**src/rtl/bibuf_bus_arbiter_if.sv**
```systemverilog
// Handshake bundle between the shared-bus requesters and the round-robin arbiter.
//   REQ   : per-requester level request (requesters -> arbiter)
//   GNT   : one-hot registered grant, one BIBUF EN per requester (arbiter -> requesters)
//   OWNER : index of the current or most recent owner
//   BUSY  : arbiter is granting or in a turnaround gap
// slave modport is the arbiter side, master modport is the requester side.
interface bibuf_bus_arbiter_if #(
  parameter int N = 4
);
  localparam int PW = (N > 1) ? $clog2(N) : 1;

  logic [N-1:0]  REQ;
  logic [N-1:0]  GNT;
  logic [PW-1:0] OWNER;
  logic          BUSY;

  modport slave  (input REQ, output GNT, output OWNER, output BUSY);
  modport master (output REQ, input GNT, input OWNER, input BUSY);
endinterface

```
**src/rtl/bibuf_bus_arbiter.sv**
```systemverilog
// Round-robin arbiter for one bidirectional pad bus shared by N requesters.
// Grants are one-hot and registered so they can drive tri-state enables
// directly; each tenure is capped at HOLD cycles and followed by TURN dead
// cycles so two drivers never overlap on the pads.
// Ports:
//   CLK : clock, rising edge
//   RST : synchronous active-high reset
//   bus : slave side of bibuf_bus_arbiter_if (REQ in; GNT, OWNER, BUSY out)
module bibuf_bus_arbiter #(
  parameter int N    = 4,
  parameter int HOLD = 8,
  parameter int TURN = 1
) (
  input  logic                    CLK,
  input  logic                    RST,
  bibuf_bus_arbiter_if.slave      bus
);
  localparam int PW = (N > 1)    ? $clog2(N)    : 1;
  localparam int CW = (HOLD > 1) ? $clog2(HOLD) : 1;
  localparam int TW = $clog2(TURN + 1);
  localparam logic [N-1:0] ONE = N'(1);

  typedef enum logic [1:0] {IDLE, GRANT, TURNARD} state_t;

  state_t        state, state_n;
  logic [N-1:0]  gnt, gnt_n;
  logic [PW-1:0] owner, owner_n;
  logic [PW-1:0] ptr, ptr_n;
  logic [CW-1:0] cnt, cnt_n;
  logic [TW-1:0] tc, tc_n;

  logic          win_vld;
  logic [PW-1:0] win;
  int            idx;

  // Rotating priority search from ptr; the wrap is done explicitly so
  // non-power-of-two N never lands on a nonexistent requester.
  always_comb begin
    win_vld = 1'b0;
    win     = '0;
    idx     = 0;
    for (int i = 0; i < N; i++) begin
      idx = int'(ptr) + i;
      if (idx >= N) idx = idx - N;
      if (!win_vld && bus.REQ[idx]) begin
        win_vld = 1'b1;
        win     = PW'(idx);
      end
    end
  end

  always_comb begin
    state_n = state;
    gnt_n   = '0;
    owner_n = owner;
    ptr_n   = ptr;
    cnt_n   = cnt;
    tc_n    = tc;
    case (state)
      IDLE: begin
        if (win_vld) begin
          state_n = GRANT;
          gnt_n   = ONE << win;
          owner_n = win;
          cnt_n   = '0;
        end
      end
      GRANT: begin
        // REQ drop and HOLD expiry collapse into the same single release.
        if (!bus.REQ[owner] || cnt == CW'(HOLD - 1)) begin
          state_n = TURNARD;
          tc_n    = '0;
          ptr_n   = (owner == PW'(N - 1)) ? '0 : owner + 1'b1;
        end else begin
          gnt_n = gnt;
          cnt_n = cnt + 1'b1;
        end
      end
      TURNARD: begin
        // Only the last dead cycle looks at REQ, using the rotated pointer.
        if (tc == TW'(TURN - 1)) begin
          if (win_vld) begin
            state_n = GRANT;
            gnt_n   = ONE << win;
            owner_n = win;
            cnt_n   = '0;
          end else begin
            state_n = IDLE;
          end
        end else begin
          tc_n = tc + 1'b1;
        end
      end
      default: state_n = IDLE;
    endcase
  end

  always_ff @(posedge CLK) begin
    if (RST) begin
      state <= IDLE;
      gnt   <= '0;
      owner <= '0;
      ptr   <= '0;
      cnt   <= '0;
      tc    <= '0;
    end else begin
      state <= state_n;
      gnt   <= gnt_n;
      owner <= owner_n;
      ptr   <= ptr_n;
      cnt   <= cnt_n;
      tc    <= tc_n;
    end
  end

  assign bus.GNT   = gnt;
  assign bus.OWNER = owner;
  assign bus.BUSY  = (state != IDLE);
endmodule

```
**src/flat_wrapper.sv**
```systemverilog
// flat-port wrapper written by rule: the top's interface ports become plain ports
module bibuf_bus_arbiter_flat 
#(
  parameter int N    = 4,
  parameter int HOLD = 8,
  parameter int TURN = 1
)
  (CLK, RST, bus_REQ, bus_GNT, bus_OWNER, bus_BUSY);
  bibuf_bus_arbiter_if #(.N(N)) bus_i ();
  input  logic CLK;
  input  logic RST;
  input wire logic [$bits(bus_i.REQ)-1:0] bus_REQ;
  output wire logic [$bits(bus_i.GNT)-1:0] bus_GNT;
  output wire logic [$bits(bus_i.OWNER)-1:0] bus_OWNER;
  output wire logic [$bits(bus_i.BUSY)-1:0] bus_BUSY;
  assign bus_i.REQ = bus_REQ;
  assign bus_GNT = bus_i.GNT;
  assign bus_OWNER = bus_i.OWNER;
  assign bus_BUSY = bus_i.BUSY;
  bibuf_bus_arbiter #(.N(N), .HOLD(HOLD), .TURN(TURN)) u_core (.CLK(CLK), .RST(RST), .bus(bus_i));
endmodule
```
**config.mk**
```make
export PLATFORM = ihp-sg13g2
export DESIGN_NAME = bibuf_bus_arbiter_flat
export DESIGN_NICKNAME = d
export VERILOG_FILES = /design/src/rtl/bibuf_bus_arbiter_if.sv /design/src/rtl/bibuf_bus_arbiter.sv /design/src/flat_wrapper.sv
export SDC_FILE = /design/constraint.sdc
export NUM_CORES = 1
export LEC_CHECK = 0
export BUFFER_PORTS_ARGS = -buffer_cell sg13g2_buf_2
export CORE_AREA = 20 20 83 86
export DETAILED_ROUTE_END_ITERATION = 8
export DIE_AREA = 0 0 103 106
export MAX_ROUTING_LAYER = Metal4
export SKIP_CTS_REPAIR_TIMING = 1
export SYNTH_ARGS = -nofsm -noshare
export SYNTH_HDL_FRONTEND = slang
export SYNTH_SLANG_ARGS = --single-unit
```
**constraint.sdc**
```tcl
create_clock -name CLK -period 2.45 [get_ports CLK]
set_clock_uncertainty 0.05 [all_clocks]
set_input_delay 0.1225 -clock CLK [delete_from_list [all_inputs] [get_ports CLK]]
set_output_delay 0.1225 -clock CLK [all_outputs]
set_load 0.005 [all_outputs]
```
-- Word level (Yosys, flattened, before mapping)
Index checks and enable logic that the tools add are counted.
- register bits after elaboration: 14
- bits of input ports: 6
- output and inout bits: 7
- word-level logic and storage cells: 98
- add/sub/neg operators: 10
- magnitude comparators: 9
- eq/ne operators: 8
- shifts and indexed selects: 1
- muxes and demuxes: 46
- reductions and logical operators: 18
- operator list (kind ; number):
    < comparator 32 x 4 -> 1 bit, second input constant ; 4
    two-way mux 32 bit ; 4
    greater-or-equal comparator 32 x 4 -> 1 bit, second input constant ; 3
    subtractor 32 x 4 -> 32 bit, second input constant ; 3
    two-way mux 2 bit ; 10
    two-way mux 1 bit ; 16
    two-way mux 4 bit ; 3
    one-hot mux 4 bit (3 select lines) ; 1
    binary-select mux 1 bit (select 2 bit) ; 5
    two-way mux 3 bit ; 3
    one-hot mux 3 bit (3 select lines) ; 1
    adder 2 x 2 -> 3 bit, second input constant ; 2
    one-hot mux 2 bit (3 select lines) ; 1
    AND reduction 2 bit ; 3
    AND reduction 3 bit ; 2
    nonzero test 2 bit ; 3
    equality test 2 bit, second input constant ; 2
    zero test 1 bit ; 4
    != test 2 x 1 -> 1 bit, second input constant ; 2
    != test 2 bit, second input constant ; 2
    one-hot mux 2 bit (2 select lines) ; 1
    left shift 1 x 2 -> 4 bit, first input constant ; 1
    subtractor 2 x 3 -> 4 bit, second input constant ; 1
    adder 2 x 1 -> 3 bit, second input constant ; 1
    12 further kinds ; 14

-- Depth between registers and ports, before layout
Gate-level depths: netlist of run 1.
- depth after elaboration: 19
- mapped depth: 5
- depth with buffers taken out: 4

-- Worst setup path after synthesis of run 1
No wires, ideal clock.
- path type: register to register
- start: register u_core.owner[0] (netlist: u_core.bus.OWNER[0])
- end: register u_core.cnt[0]
- library setup time: 0.122 ns
- data arrival time: 0.834 ns
- required time: 2.278 ns
- path slack: 1.444 ns
- cell stages (with the launch flop): 5
- clock period less this slack: 1.006 ns
- cells stage by stage: dfrbpq_1 > mux4_1 > and3_2 > mux2_1 > nor2_1
- word-level cells in the longest chain between the ends: 6
- ends and longest elaborated chain (what ; line ; RTL):
    from (decl) ; bibuf_bus_arbiter.sv:27 ; logic [PW-1:0] owner, owner_n;
    from (signal assigned) ; bibuf_bus_arbiter.sv:109 ; owner <= owner_n;
    binary-select mux 1 bit (select 2 bit) ; bibuf_bus_arbiter.sv:70 ; if (!bus.REQ[owner] || cnt == CW'(HOLD - 1)) begin
    two-way mux 1 bit (implied by the code) ; bibuf_bus_arbiter.sv:70 ;
    zero test 1 bit ; bibuf_bus_arbiter.sv:70 ;
    logical OR 1 bit ; bibuf_bus_arbiter.sv:70 ;
    != test 2 bit (no line) ; n/a ;
    AND reduction 3 bit (no line) ; n/a ;
    to (signal assigned) ; bibuf_bus_arbiter.sv:111 ; cnt <= cnt_n;
    to (decl) ; bibuf_bus_arbiter.sv:29 ; logic [CW-1:0] cnt, cnt_n;
Every way passes these cells. The select of a mux whose other input is x is not followed.
A chain may end at the register's enable or synchronous reset.

-- Worst setup path after layout of run 1
- start: register u_core.owner[0] (netlist: u_core.bus.OWNER[0])
- end: register u_core.ptr[0]
- word-level cells in the longest chain between the ends: 5
- ends and longest elaborated chain (what ; line ; RTL):
    binary-select mux 1 bit (select 2 bit) ; bibuf_bus_arbiter.sv:70 ;
    two-way mux 1 bit (implied by the code) ; bibuf_bus_arbiter.sv:70 ;
    zero test 1 bit ; bibuf_bus_arbiter.sv:70 ;
    logical OR 1 bit ; bibuf_bus_arbiter.sv:70 ;
    AND reduction 2 bit (no line) ; n/a ;
    to (signal assigned) ; bibuf_bus_arbiter.sv:110 ; ptr <= ptr_n;
    to (decl) ; bibuf_bus_arbiter.sv:28 ; logic [PW-1:0] ptr, ptr_n;
Several ways; a longest one is shown, not always the timed one. The select of a mux whose other input is x is not followed.

==> flow_summary.json, run 1 <==
{
  "worst_pin_slew_ns": 0.262,
  "hold_viol_final": 0,
  "power.switching_mw": 0.0883,
  "synthFlopType": "dfrbpq_1",
  "fin_crit_sh_pct": 46.6,
  "die-area_um2": 10900,
  "htree_levels": 1,
  "fmax_mhz": 875,
  "yosys_warnings": 1,
  "cts_tree": "built",
  "leakagePower_nw": 143,
  "fin_ws_ns": 1.31,
  "critPathBufInv": 0,
  "ant_nets": 0,
  "worstHoldPathCells": 2,
  "final.setup.tns_ns": 0,
  "pwr-share-clk_pct": 15.7,
  "rsz0062_at_grt": "no",
  "vias_per_cell": 5.87,
  "ys_top_cells_by_area": "dfrbpq_1 48%, nand3_1 5.5%, o21ai_1 5.5%, a21oi_1 4.1%, mux4_1 2.9%",
  "r2r_end": "u_core.ptr[0]$_SDFFE_PP0P_",
  "cp.required_ns": 2.45,
  "fanout_violations": 0,
  "crit-reg2reg-launch": "u_core.bus.OWNER[0]$_SDFFE_PP0P_",
  "vias": 640,
  "regArea_um2": 637,
  "start_util_pct": 35.2,
  "multi_input_area_um2": 642,
  "timing.max_slew.rel_slack_pct": 89.5,
  "drt-initial-drc-count": 63,
  "cpMaxStageDelayCell": "mux4_1",
  "power_density_nw_per_um2": 289,
  "share_seq_of_total_power_pct": 69.9,
  "place_congestion": 0.656,
  "grt_remaining_overflow": 0,
  "avgSynthCellArea_um2": 16.2,
  "diodes": 0,
  "cap_viol_max_count": 0,
  "crit_cells": 4,
  "place_hpwl_um": 1970,
  "path_max_fanout": 5,
  "fin_area_um2": 1550,
  "crit_chain": "mux4_1, a21o_2, mux2_1, nor2_2",
  "antenna_found_initial": 0,
  "cp-start-kind": "register",
  "mostFrequentLayoutCell": "buf_2",
  "nNetsFinal": 116,
  "holdWs_ns": 0.0631,
  "internal_power_mw": 0.360,
  "synthesis.area_um2": 1330,
  "grt_usage_pct": 4.81,
  "dpl-instance-area_um2": 1520,
  "setup.worst_path.class": "reg2reg",
  "min_from": "RST",
  "yosysSeqAreaShare_pct": 47.9,
  "arrival_ns": 1.15,
  "worst_r2r_path_depth": 4,
  "clkLatencyLatePin_ns": 0.18,
  "hold_end": "u_core.cnt[2]$_SDFFE_PP0P_",
  "p_comb_share_pct": 14.4,
  "grt_pass1_wl_um": 4080,
  "setup_violations": 0,
  "max_stage_delay_ns": 0.32,
  "port_buffers": 12,
  "max-vdd-ir-drop_v": 0.000944,
  "num_rows": 16,
  "cts_num_sinks": 13,
  "grt_pass1_vias": 697,
  "drive_gt1_share_pct": 17.4,
  "fp.dieW_um": 103,
  "die-height_um": 106,
  "coreArea_um2": 3770,
  "syn_to_final_growth_pct": 16.5,
  "fillCellCount": 242,
  "outcome": "completed",
  "cp-end-kind": "register",
  "syn_inst": 82,
  "grt_max_degree": 9,
  "wirelength_um": 2420,
  "tapcell.inserted": 0,
  "pre_cts_ws_ns": 1.34,
  "ios": 13,
  "ys_seq_elements": 13,
  "worst_hold_path_type": "in2reg",
  "swShare_pct": 19.7,
  "rrSetupSlack_ns": 1.31,
  "synth_cell_types": 27,
  "synth_top_area_cell": "dfrbpq_1",
  "min_period_ns": 1.14,
  "cts_buffers": 3,
  "avgRoutedWirePerCell_um": 22.2,
  "cts_buffer_depth": 2,
  "root_buffer": "buf_2",
  "dr.pass1.iters": 2,
  "cp_top_family": "multiplexers",
  "path_clk_slew_ns": 0.08,
  "yosysTopAreaCellShare_pct": 47.9,
  "drc": 0,
  "final_max_slew_viol_count": 0,
  "layout_common_cells": "15 x buf_2, 13 x dfrbpq_1, 13 x tiehi, 8 x nand3_1, 8 x o21ai_1"
}
## cells in the mapped netlist, types with 2 or more instances
| cell type | instances |
|---|---|
| dfrbpq_1 | 13 |
| nand3_1 | 8 |
| o21ai_1 | 8 |
| a21oi_1 | 6 |
| inv_1 | 5 |
| nor2_1 | 5 |
| nand2_1 | 4 |
| nor2b_1 | 4 |
| nand2b_1 | 3 |
| nor3_1 | 3 |
| or2_1 | 3 |
| mux2_1 | 2 |
| nand3b_1 | 2 |
| nand4_1 | 2 |
| or3_1 | 2 |
## stage by stage
stage,instances,power (mW),utilization [%]
2_1_floorplan,94,0.361,-
3_3_place_gp,105,0.383,40.2
3_5_place_dp,105,0.384,40.2
4_1_cts,109,0.453,41.1
5_1_grt,109,0.469,41.1
6_report,109,0.448,41.1
## flip-flops by register name (all words and copies together) (netlist names)
register	cells
u_core.state	2
u_core.ptr	2
u_core.bus.OWNER	2
u_core.bus.GNT	4
u_core.cnt	3
## how the worst max path moves through the flow
stage	from	to	slack, ns
4_1_cts	u_core.bus.OWNER[0]$_SDFFE_PP0P_	u_core.ptr[0]$_SDFFE_PP0P_	1.30
3_3_place_gp	u_core.bus.OWNER[0]$_SDFFE_PP0P_	u_core.ptr[0]$_SDFFE_PP0P_	1.40
6_report	u_core.bus.OWNER[0]$_SDFFE_PP0P_	u_core.ptr[0]$_SDFFE_PP0P_	1.31
2_1_floorplan	u_core.bus.OWNER[0]$_SDFFE_PP0P_	u_core.cnt[0]$_SDFFE_PP0P_	1.44
5_1_grt	u_core.bus.OWNER[0]$_SDFFE_PP0P_	u_core.ptr[0]$_SDFFE_PP0P_	1.24
3_5_place_dp	u_core.bus.OWNER[0]$_SDFFE_PP0P_	u_core.ptr[0]$_SDFFE_PP0P_	1.34
## kinds of logic (layout without fill, tap and decap cells)
| family | count (synthesis) | count (layout) | share of synthesized area, % |
|---|---|---|---|
| other | 1 | 13 | 0.546 |
| muxes | 3 | 3 | 5.59 |
| AOI/OAI and AO/OA | 16 | 16 | 11.7 |
| buffers and inverters | 7 | 22 | 3.27 |
| and+or+nand+nor | 41 | 41 | 29.9 |
| DFF | 13 | 13 | 47.9 |
| xor gates and xnor gates | 1 | 1 | 1.09 |
## metal layers
layer,global-route usage [%],up-vias,wire (um)
Metal3,5.69,6,1170
Metal1,-,340,-
Metal2,8.37,294,1230
Metal4,0,0,14
Metal5,-,-,0
## final cells by class
class / instances / area share, %
clock buffers: 3 / 1.76
clock inverters: 1 / 0.351
multi-input cells: 61 / 41.5
tie cells: 13 / 6.09
flip-flops and latches: 13 / 41.1
inverters: 5 / 1.76
repair buffers: 13 / 7.49
## power by group through the flow
stage	sequential [mW]	clock [mW]	combinational [mW]
2_1_floorplan	0.317	0	0.0444
3_3_place_gp	0.319	0	0.0636
3_5_place_dp	0.320	0	0.0647
4_1_cts	0.313	0.0745	0.0651
5_1_grt	0.314	0.0817	0.0733
6_report	0.313	0.0704	0.0646
Note: power is estimated with default switching activity, not from simulation.
==> run 2, diff against run 1 <==
==> constraint.sdc (replaced) <==
create_clock -name CLK -period 1.1 [get_ports CLK]
set_clock_uncertainty 0.05 [all_clocks]
set_input_delay 0.055 -clock CLK [delete_from_list [all_inputs] [get_ports CLK]]
set_output_delay 0.055 -clock CLK [all_outputs]
set_load 0.005 [all_outputs]
==> run 2 against run 1 <==
Net effect:
- combinational power increased by 130%
- die area stayed put
- fmax increased by 9.3%
- cell area increased by 2.1%
- non-clock buffer count up 3
- wire length shrank 6.4%
- worst setup slack lost 1.3 ns
- critical endpoint is now u_core.cnt[0]$_SDFFE_PP0P_
==> flow_summary.json, run 2 (synthesized netlist as in run 1, its figures left out) <==
{
  "outcome": "completed",
  "leakagePower_nw": 141,
  "htree_levels": 1,
  "internal_power_mw": 0.806,
  "grtUsagemetal3_pct": 5.60,
  "grt_pass1_vias": 647,
  "max_stage_delay_ns": 0.25,
  "vias": 647,
  "final.setup.tns_ns": 0,
  "drt-initial-drc-count": 65,
  "nNetsFinal": 119,
  "timing.max_slew.rel_slack_pct": 92.9,
  "grt.busiest_layer": "Metal2",
  "wirelength_um": 2260,
  "fin_area_um2": 1580,
  "fillCellCount": 244,
  "tapcell.inserted": 0,
  "worst_hold_path_type": "in2reg",
  "cp-end-kind": "register",
  "cts_num_sinks": 13,
  "grtUsagemetal4_pct": 0,
  "pwr-share-clk_pct": 15.3,
  "avgRoutedWirePerCell_um": 20.2,
  "finish.utilization_pct": 41.9,
  "place_hpwl_um": 1850,
  "rsz0062_at_grt": "no",
  "mostFrequentLayoutCell": "buf_2",
  "largest_reg_flops": 4,
  "arrival_ns": 1.05,
  "power_density_nw_per_um2": 630,
  "drive_gt1_share_pct": 17.9,
  "cts_tree": "built",
  "share_seq_of_total_power_pct": 69.8,
  "setup_violations": 0,
  "grt_remaining_overflow": 0,
  "metal2_usage_pct": 7.63,
  "hold_viol_final": 0,
  "cp-start-kind": "register",
  "num_rows": 16,
  "root_buffer": "buf_2",
  "grt_pass1_wl_um": 3850,
  "dpl-instance-area_um2": 1520,
  "worst_pin_slew_ns": 0.179,
  "diodes": 0,
  "cp.required_ns": 1.10,
  "place_congestion": 0.650,
  "setup.worst_path.class": "reg2reg",
  "fin_crit_sh_pct": 95.0,
  "cpMaxStageDelayCell": "mux4_1",
  "grt_max_degree": 9,
  "cts_buffers": 3,
  "fmax_mhz": 957,
  "min_period_ns": 1.04,
  "drc": 0,
  "grt_usage_pct": 4.55,
  "die-height_um": 106,
  "ios": 13,
  "start_util_pct": 35.2,
  "final_max_slew_viol_count": 0,
  "coreArea_um2": 3770,
  "antenna_found_initial": 0,
  "path_clk_slew_ns": 0.08,
  "crit_chain": "mux4_1, and3_2, mux2_1, nor2_1",
  "fanout_violations": 0,
  "ant_nets": 0,
  "max-vdd-ir-drop_v": 0.00462,
  "swShare_pct": 19.1,
  "fp.dieW_um": 103,
  "path_max_fanout": 5,
  "cts_buffer_depth": 2,
  "syn_to_final_growth_pct": 19.0,
  "port_buffers": 12,
  "vias_per_cell": 5.78,
  "dr.pass1.iters": 4,
  "clkLatencyLatePin_ns": 0.17,
  "cap_viol_max_count": 0,
  "layout_common_cells": "16 x buf_2, 13 x dfrbpq_1, 13 x tiehi, 8 x nand3_1, 8 x o21ai_1",
  "power.switching_mw": 0.190,
  "die-area_um2": 10900,
  "p_comb_share_pct": 15.0
}
-- run 2: through the flow --
stage	std cells	hold WS (ns)	setup WS (ns)	total power [mW]
after global routing	112	0.195	0.00791	1.05
after CTS	110	-0.00154	0.0489	1.00
final	112	0.179	0.0550	0.996
after detailed placement	106	0.187	0.0858	0.854
after floorplan	94	0.160	0.0939	0.805
after global placement	106	0.181	0.107	0.853
-- run 2: power groups by stage --
stage / Combinational [mW] / Clock [mW] / Sequential, mW
after CTS: 0.146 / 0.161 / 0.695
final: 0.149 / 0.152 / 0.695
after floorplan: 0.0988 / 0 / 0.706
after detailed placement: 0.145 / 0 / 0.709
after global routing: 0.166 / 0.186 / 0.696
after global placement: 0.145 / 0 / 0.708
-- run 2: worst paths after layout --
check / start / slack [ns] / end / depth (start not counted)
max reg2reg: u_core.bus.OWNER[0]$_SDFFE_PP0P_ / 0.06 / u_core.cnt[0]$_SDFFE_PP0P_ / 4
min: bus_REQ[3] / 0.18 / u_core.bus.GNT[2]$_SDFFE_PP0P_ / 4
min reg2reg: u_core.bus.GNT[3]$_SDFFE_PP0P_ / 0.25 / u_core.bus.GNT[3]$_SDFFE_PP0P_ / 2
max: u_core.bus.OWNER[0]$_SDFFE_PP0P_ / 0.06 / u_core.cnt[0]$_SDFFE_PP0P_ / 4
-- run 2: worst max-delay path, delay by kind of cell, from the launching register on --
kind             cells  cell delay, ns
muxes                2            0.42
and+or+nand+nor      2            0.25
DFF                  1            0.21
-- run 2: final cells by class --
class                   instances  area, um^2  share of cell area [%]
inverters                       5        27.2                    1.72
repair buffers                 16         149                    9.40
multi-input cells              61         642                    40.6
clock inverters                 1        5.44                   0.344
flip-flops and latches         13         637                    40.3
tie cells                      13        94.3                    5.96
clock buffers                   3        27.2                    1.72
-- run 2: metal layers --
layer / vias to the layer above / share of wire, % / routed length [um]
Metal5: - / 0 / 0
Metal4: 0 / 1.6 / 37
Metal3: 14 / 51 / 1140
Metal2: 285 / 48 / 1080
Metal1: 348 / - / -
==> run 3, diff against run 2 <==
--- a/config.mk
+++ b/config.mk
@@ -10,6 +10,8 @@
 export DETAILED_ROUTE_END_ITERATION = 8
 export DIE_AREA = 0 0 103 106
 export MAX_ROUTING_LAYER = Metal4
+export PLACE_DENSITY = 0.56
+export REMOVE_ABC_BUFFERS = 1
 export SKIP_CTS_REPAIR_TIMING = 1
 export SYNTH_ARGS = -nofsm -noshare
 export SYNTH_HDL_FRONTEND = slang
==> constraint.sdc (replaced) <==
create_clock -name CLK -period 1.25 [get_ports CLK]
set_clock_uncertainty 0.05 [all_clocks]
set_input_delay 0.0625 -clock CLK [delete_from_list [all_inputs] [get_ports CLK]]
set_output_delay 0.0625 -clock CLK [all_outputs]
set_load 0.005 [all_outputs]
==> run 3 against run 2 <==
Net effect:
- global-route usage down 0.19 points
- utilization shrank 0.87 points
- fmax shrank 7.3%
- non-clock buffer count down 3
- first-iteration DRC count down 14%
- combinational power shrank 16%
- largest cell class unchanged
- highest routed layer unchanged
==> flow_summary.json, run 3 (synthesized netlist as in run 1, its figures left out) <==
{
  "clkLatencyLatePin_ns": 0.19,
  "die-area_um2": 10900,
  "internal_power_mw": 0.704,
  "tapcell.inserted": 0,
  "cts_tree": "built",
  "final_max_slew_viol_count": 0,
  "grt.busiest_layer": "Metal2",
  "fin_crit_sh_pct": 90.2,
  "cap_viol_max_count": 0,
  "fin_area_um2": 1550,
  "cp-start-kind": "register",
  "metal2_usage_pct": 6.71,
  "pwr-share-clk_pct": 16.6,
  "worst_pin_slew_ns": 0.265,
  "place_hpwl_um": 1830,
  "drt-initial-drc-count": 56,
  "path_clk_slew_ns": 0.09,
  "coreArea_um2": 3770,
  "grtUsagemetal4_pct": 0,
  "mostFrequentLayoutCell": "buf_2",
  "leakagePower_nw": 143,
  "cp.required_ns": 1.26,
  "grtUsagemetal3_pct": 5.79,
  "place_congestion": 0.654,
  "fmax_mhz": 887,
  "holdWs_ns": 0.0160,
  "hold_viol_final": 0,
  "fp.dieW_um": 103,
  "num_rows": 16,
  "p_comb_share_pct": 14.2,
  "outcome": "completed",
  "swShare_pct": 20.4,
  "worst_hold_path_type": "in2reg",
  "ant_nets": 0,
  "grt_usage_pct": 4.36,
  "drive_gt1_share_pct": 17.4,
  "fanout_violations": 0,
  "cts_buffer_depth": 2,
  "cts_buffers": 3,
  "largest_reg_flops": 4,
  "port_buffers": 12,
  "htree_levels": 1,
  "grt_remaining_overflow": 0,
  "worstHoldPathCells": 2,
  "layout_common_cells": "15 x buf_2, 13 x dfrbpq_1, 13 x tiehi, 8 x nand3_1, 8 x o21ai_1",
  "diodes": 0,
  "antenna_found_initial": 0,
  "fin_cells": 109,
  "cts_num_sinks": 13,
  "power.switching_mw": 0.180,
  "rsz0062_at_grt": "no",
  "avgRoutedWirePerCell_um": 21.3,
  "nNetsFinal": 116,
  "syn_to_final_growth_pct": 16.5,
  "ios": 13,
  "root_buffer": "buf_2",
  "place_inst": 105,
  "arrival_ns": 1.14,
  "setup.worst_path.class": "reg2reg",
  "dpl-instance-area_um2": 1520,
  "grt_pass1_vias": 633,
  "cp-end-kind": "register",
  "grt_pass1_wl_um": 3610,
  "wirelength_um": 2320,
  "power_density_nw_per_um2": 571,
  "vias_per_cell": 5.80,
  "max-vdd-ir-drop_v": 0.00337,
  "drc": 0,
  "final.setup.tns_ns": 0,
  "timing.max_slew.rel_slack_pct": 89.4,
  "setup_violations": 0,
  "dr.pass1.iters": 4,
  "min_period_ns": 1.13,
  "path_max_fanout": 5,
  "vias": 632,
  "grt_max_degree": 9,
  "die-height_um": 106,
  "worst_r2r_path_depth": 4,
  "start_util_pct": 35.2,
  "share_seq_of_total_power_pct": 69.2
}
run 3: final cells by class:
class / count / area (um^2)
Tie cell: 13 / 94.3
Sequential cell: 13 / 637
Timing Repair Buffer: 13 / 116
Inverter: 5 / 27.2
Multi-Input combinational cell: 61 / 642
Clock inverter: 1 / 5.44
Clock buffer: 3 / 27.2
Fill cell: 241 / 2220
run 3: power groups by stage:
stage               sequential, mW  combinational, mW  clock (mW)
floorplan                    0.621             0.0827           0
global placement             0.625              0.128           0
detailed placement           0.626              0.125           0
CTS                          0.612              0.126       0.152
global route                 0.613              0.139       0.169
finish                       0.612              0.125       0.147
run 3: path summary, 6_finish.rpt:
| kind | endpoint | slack, ns | from |
|---|---|---|---|
| max | u_core.cnt[0]$_SDFFE_PP0P_ | 0.12 | u_core.bus.OWNER[0]$_SDFFE_PP0P_ |
| min | u_core.cnt[2]$_SDFFE_PP0P_ | 0.02 | RST |
| max reg2reg | u_core.cnt[0]$_SDFFE_PP0P_ | 0.12 | u_core.bus.OWNER[0]$_SDFFE_PP0P_ |
| min reg2reg | u_core.bus.GNT[3]$_SDFFE_PP0P_ | 0.25 | u_core.bus.GNT[3]$_SDFFE_PP0P_ |
run 3: routing by layer:
layer / part of all wire, % / wire length (um)
Metal4: 2.3 / 53
Metal2: 49 / 1130
Metal3: 49 / 1140
Metal5: 0 / 0
run 3: stage by stage:
stage	utilization [%]	setup WS [ns]	power [mW]
2_1_floorplan	-	0.246	0.704
3_3_place_gp	40.2	0.201	0.752
3_5_place_dp	40.2	0.176	0.751
4_1_cts	41.1	0.128	0.889
5_1_grt	41.1	0.0860	0.921
6_report	41.1	0.123	0.884
run 3: critical path, cell delays in order (launching register included):
cell and delay (ns):
dfrbpq_1 0.25, mux4_1 0.28, and3_2 0.20, mux2_1 0.17, nor2_1 0.05
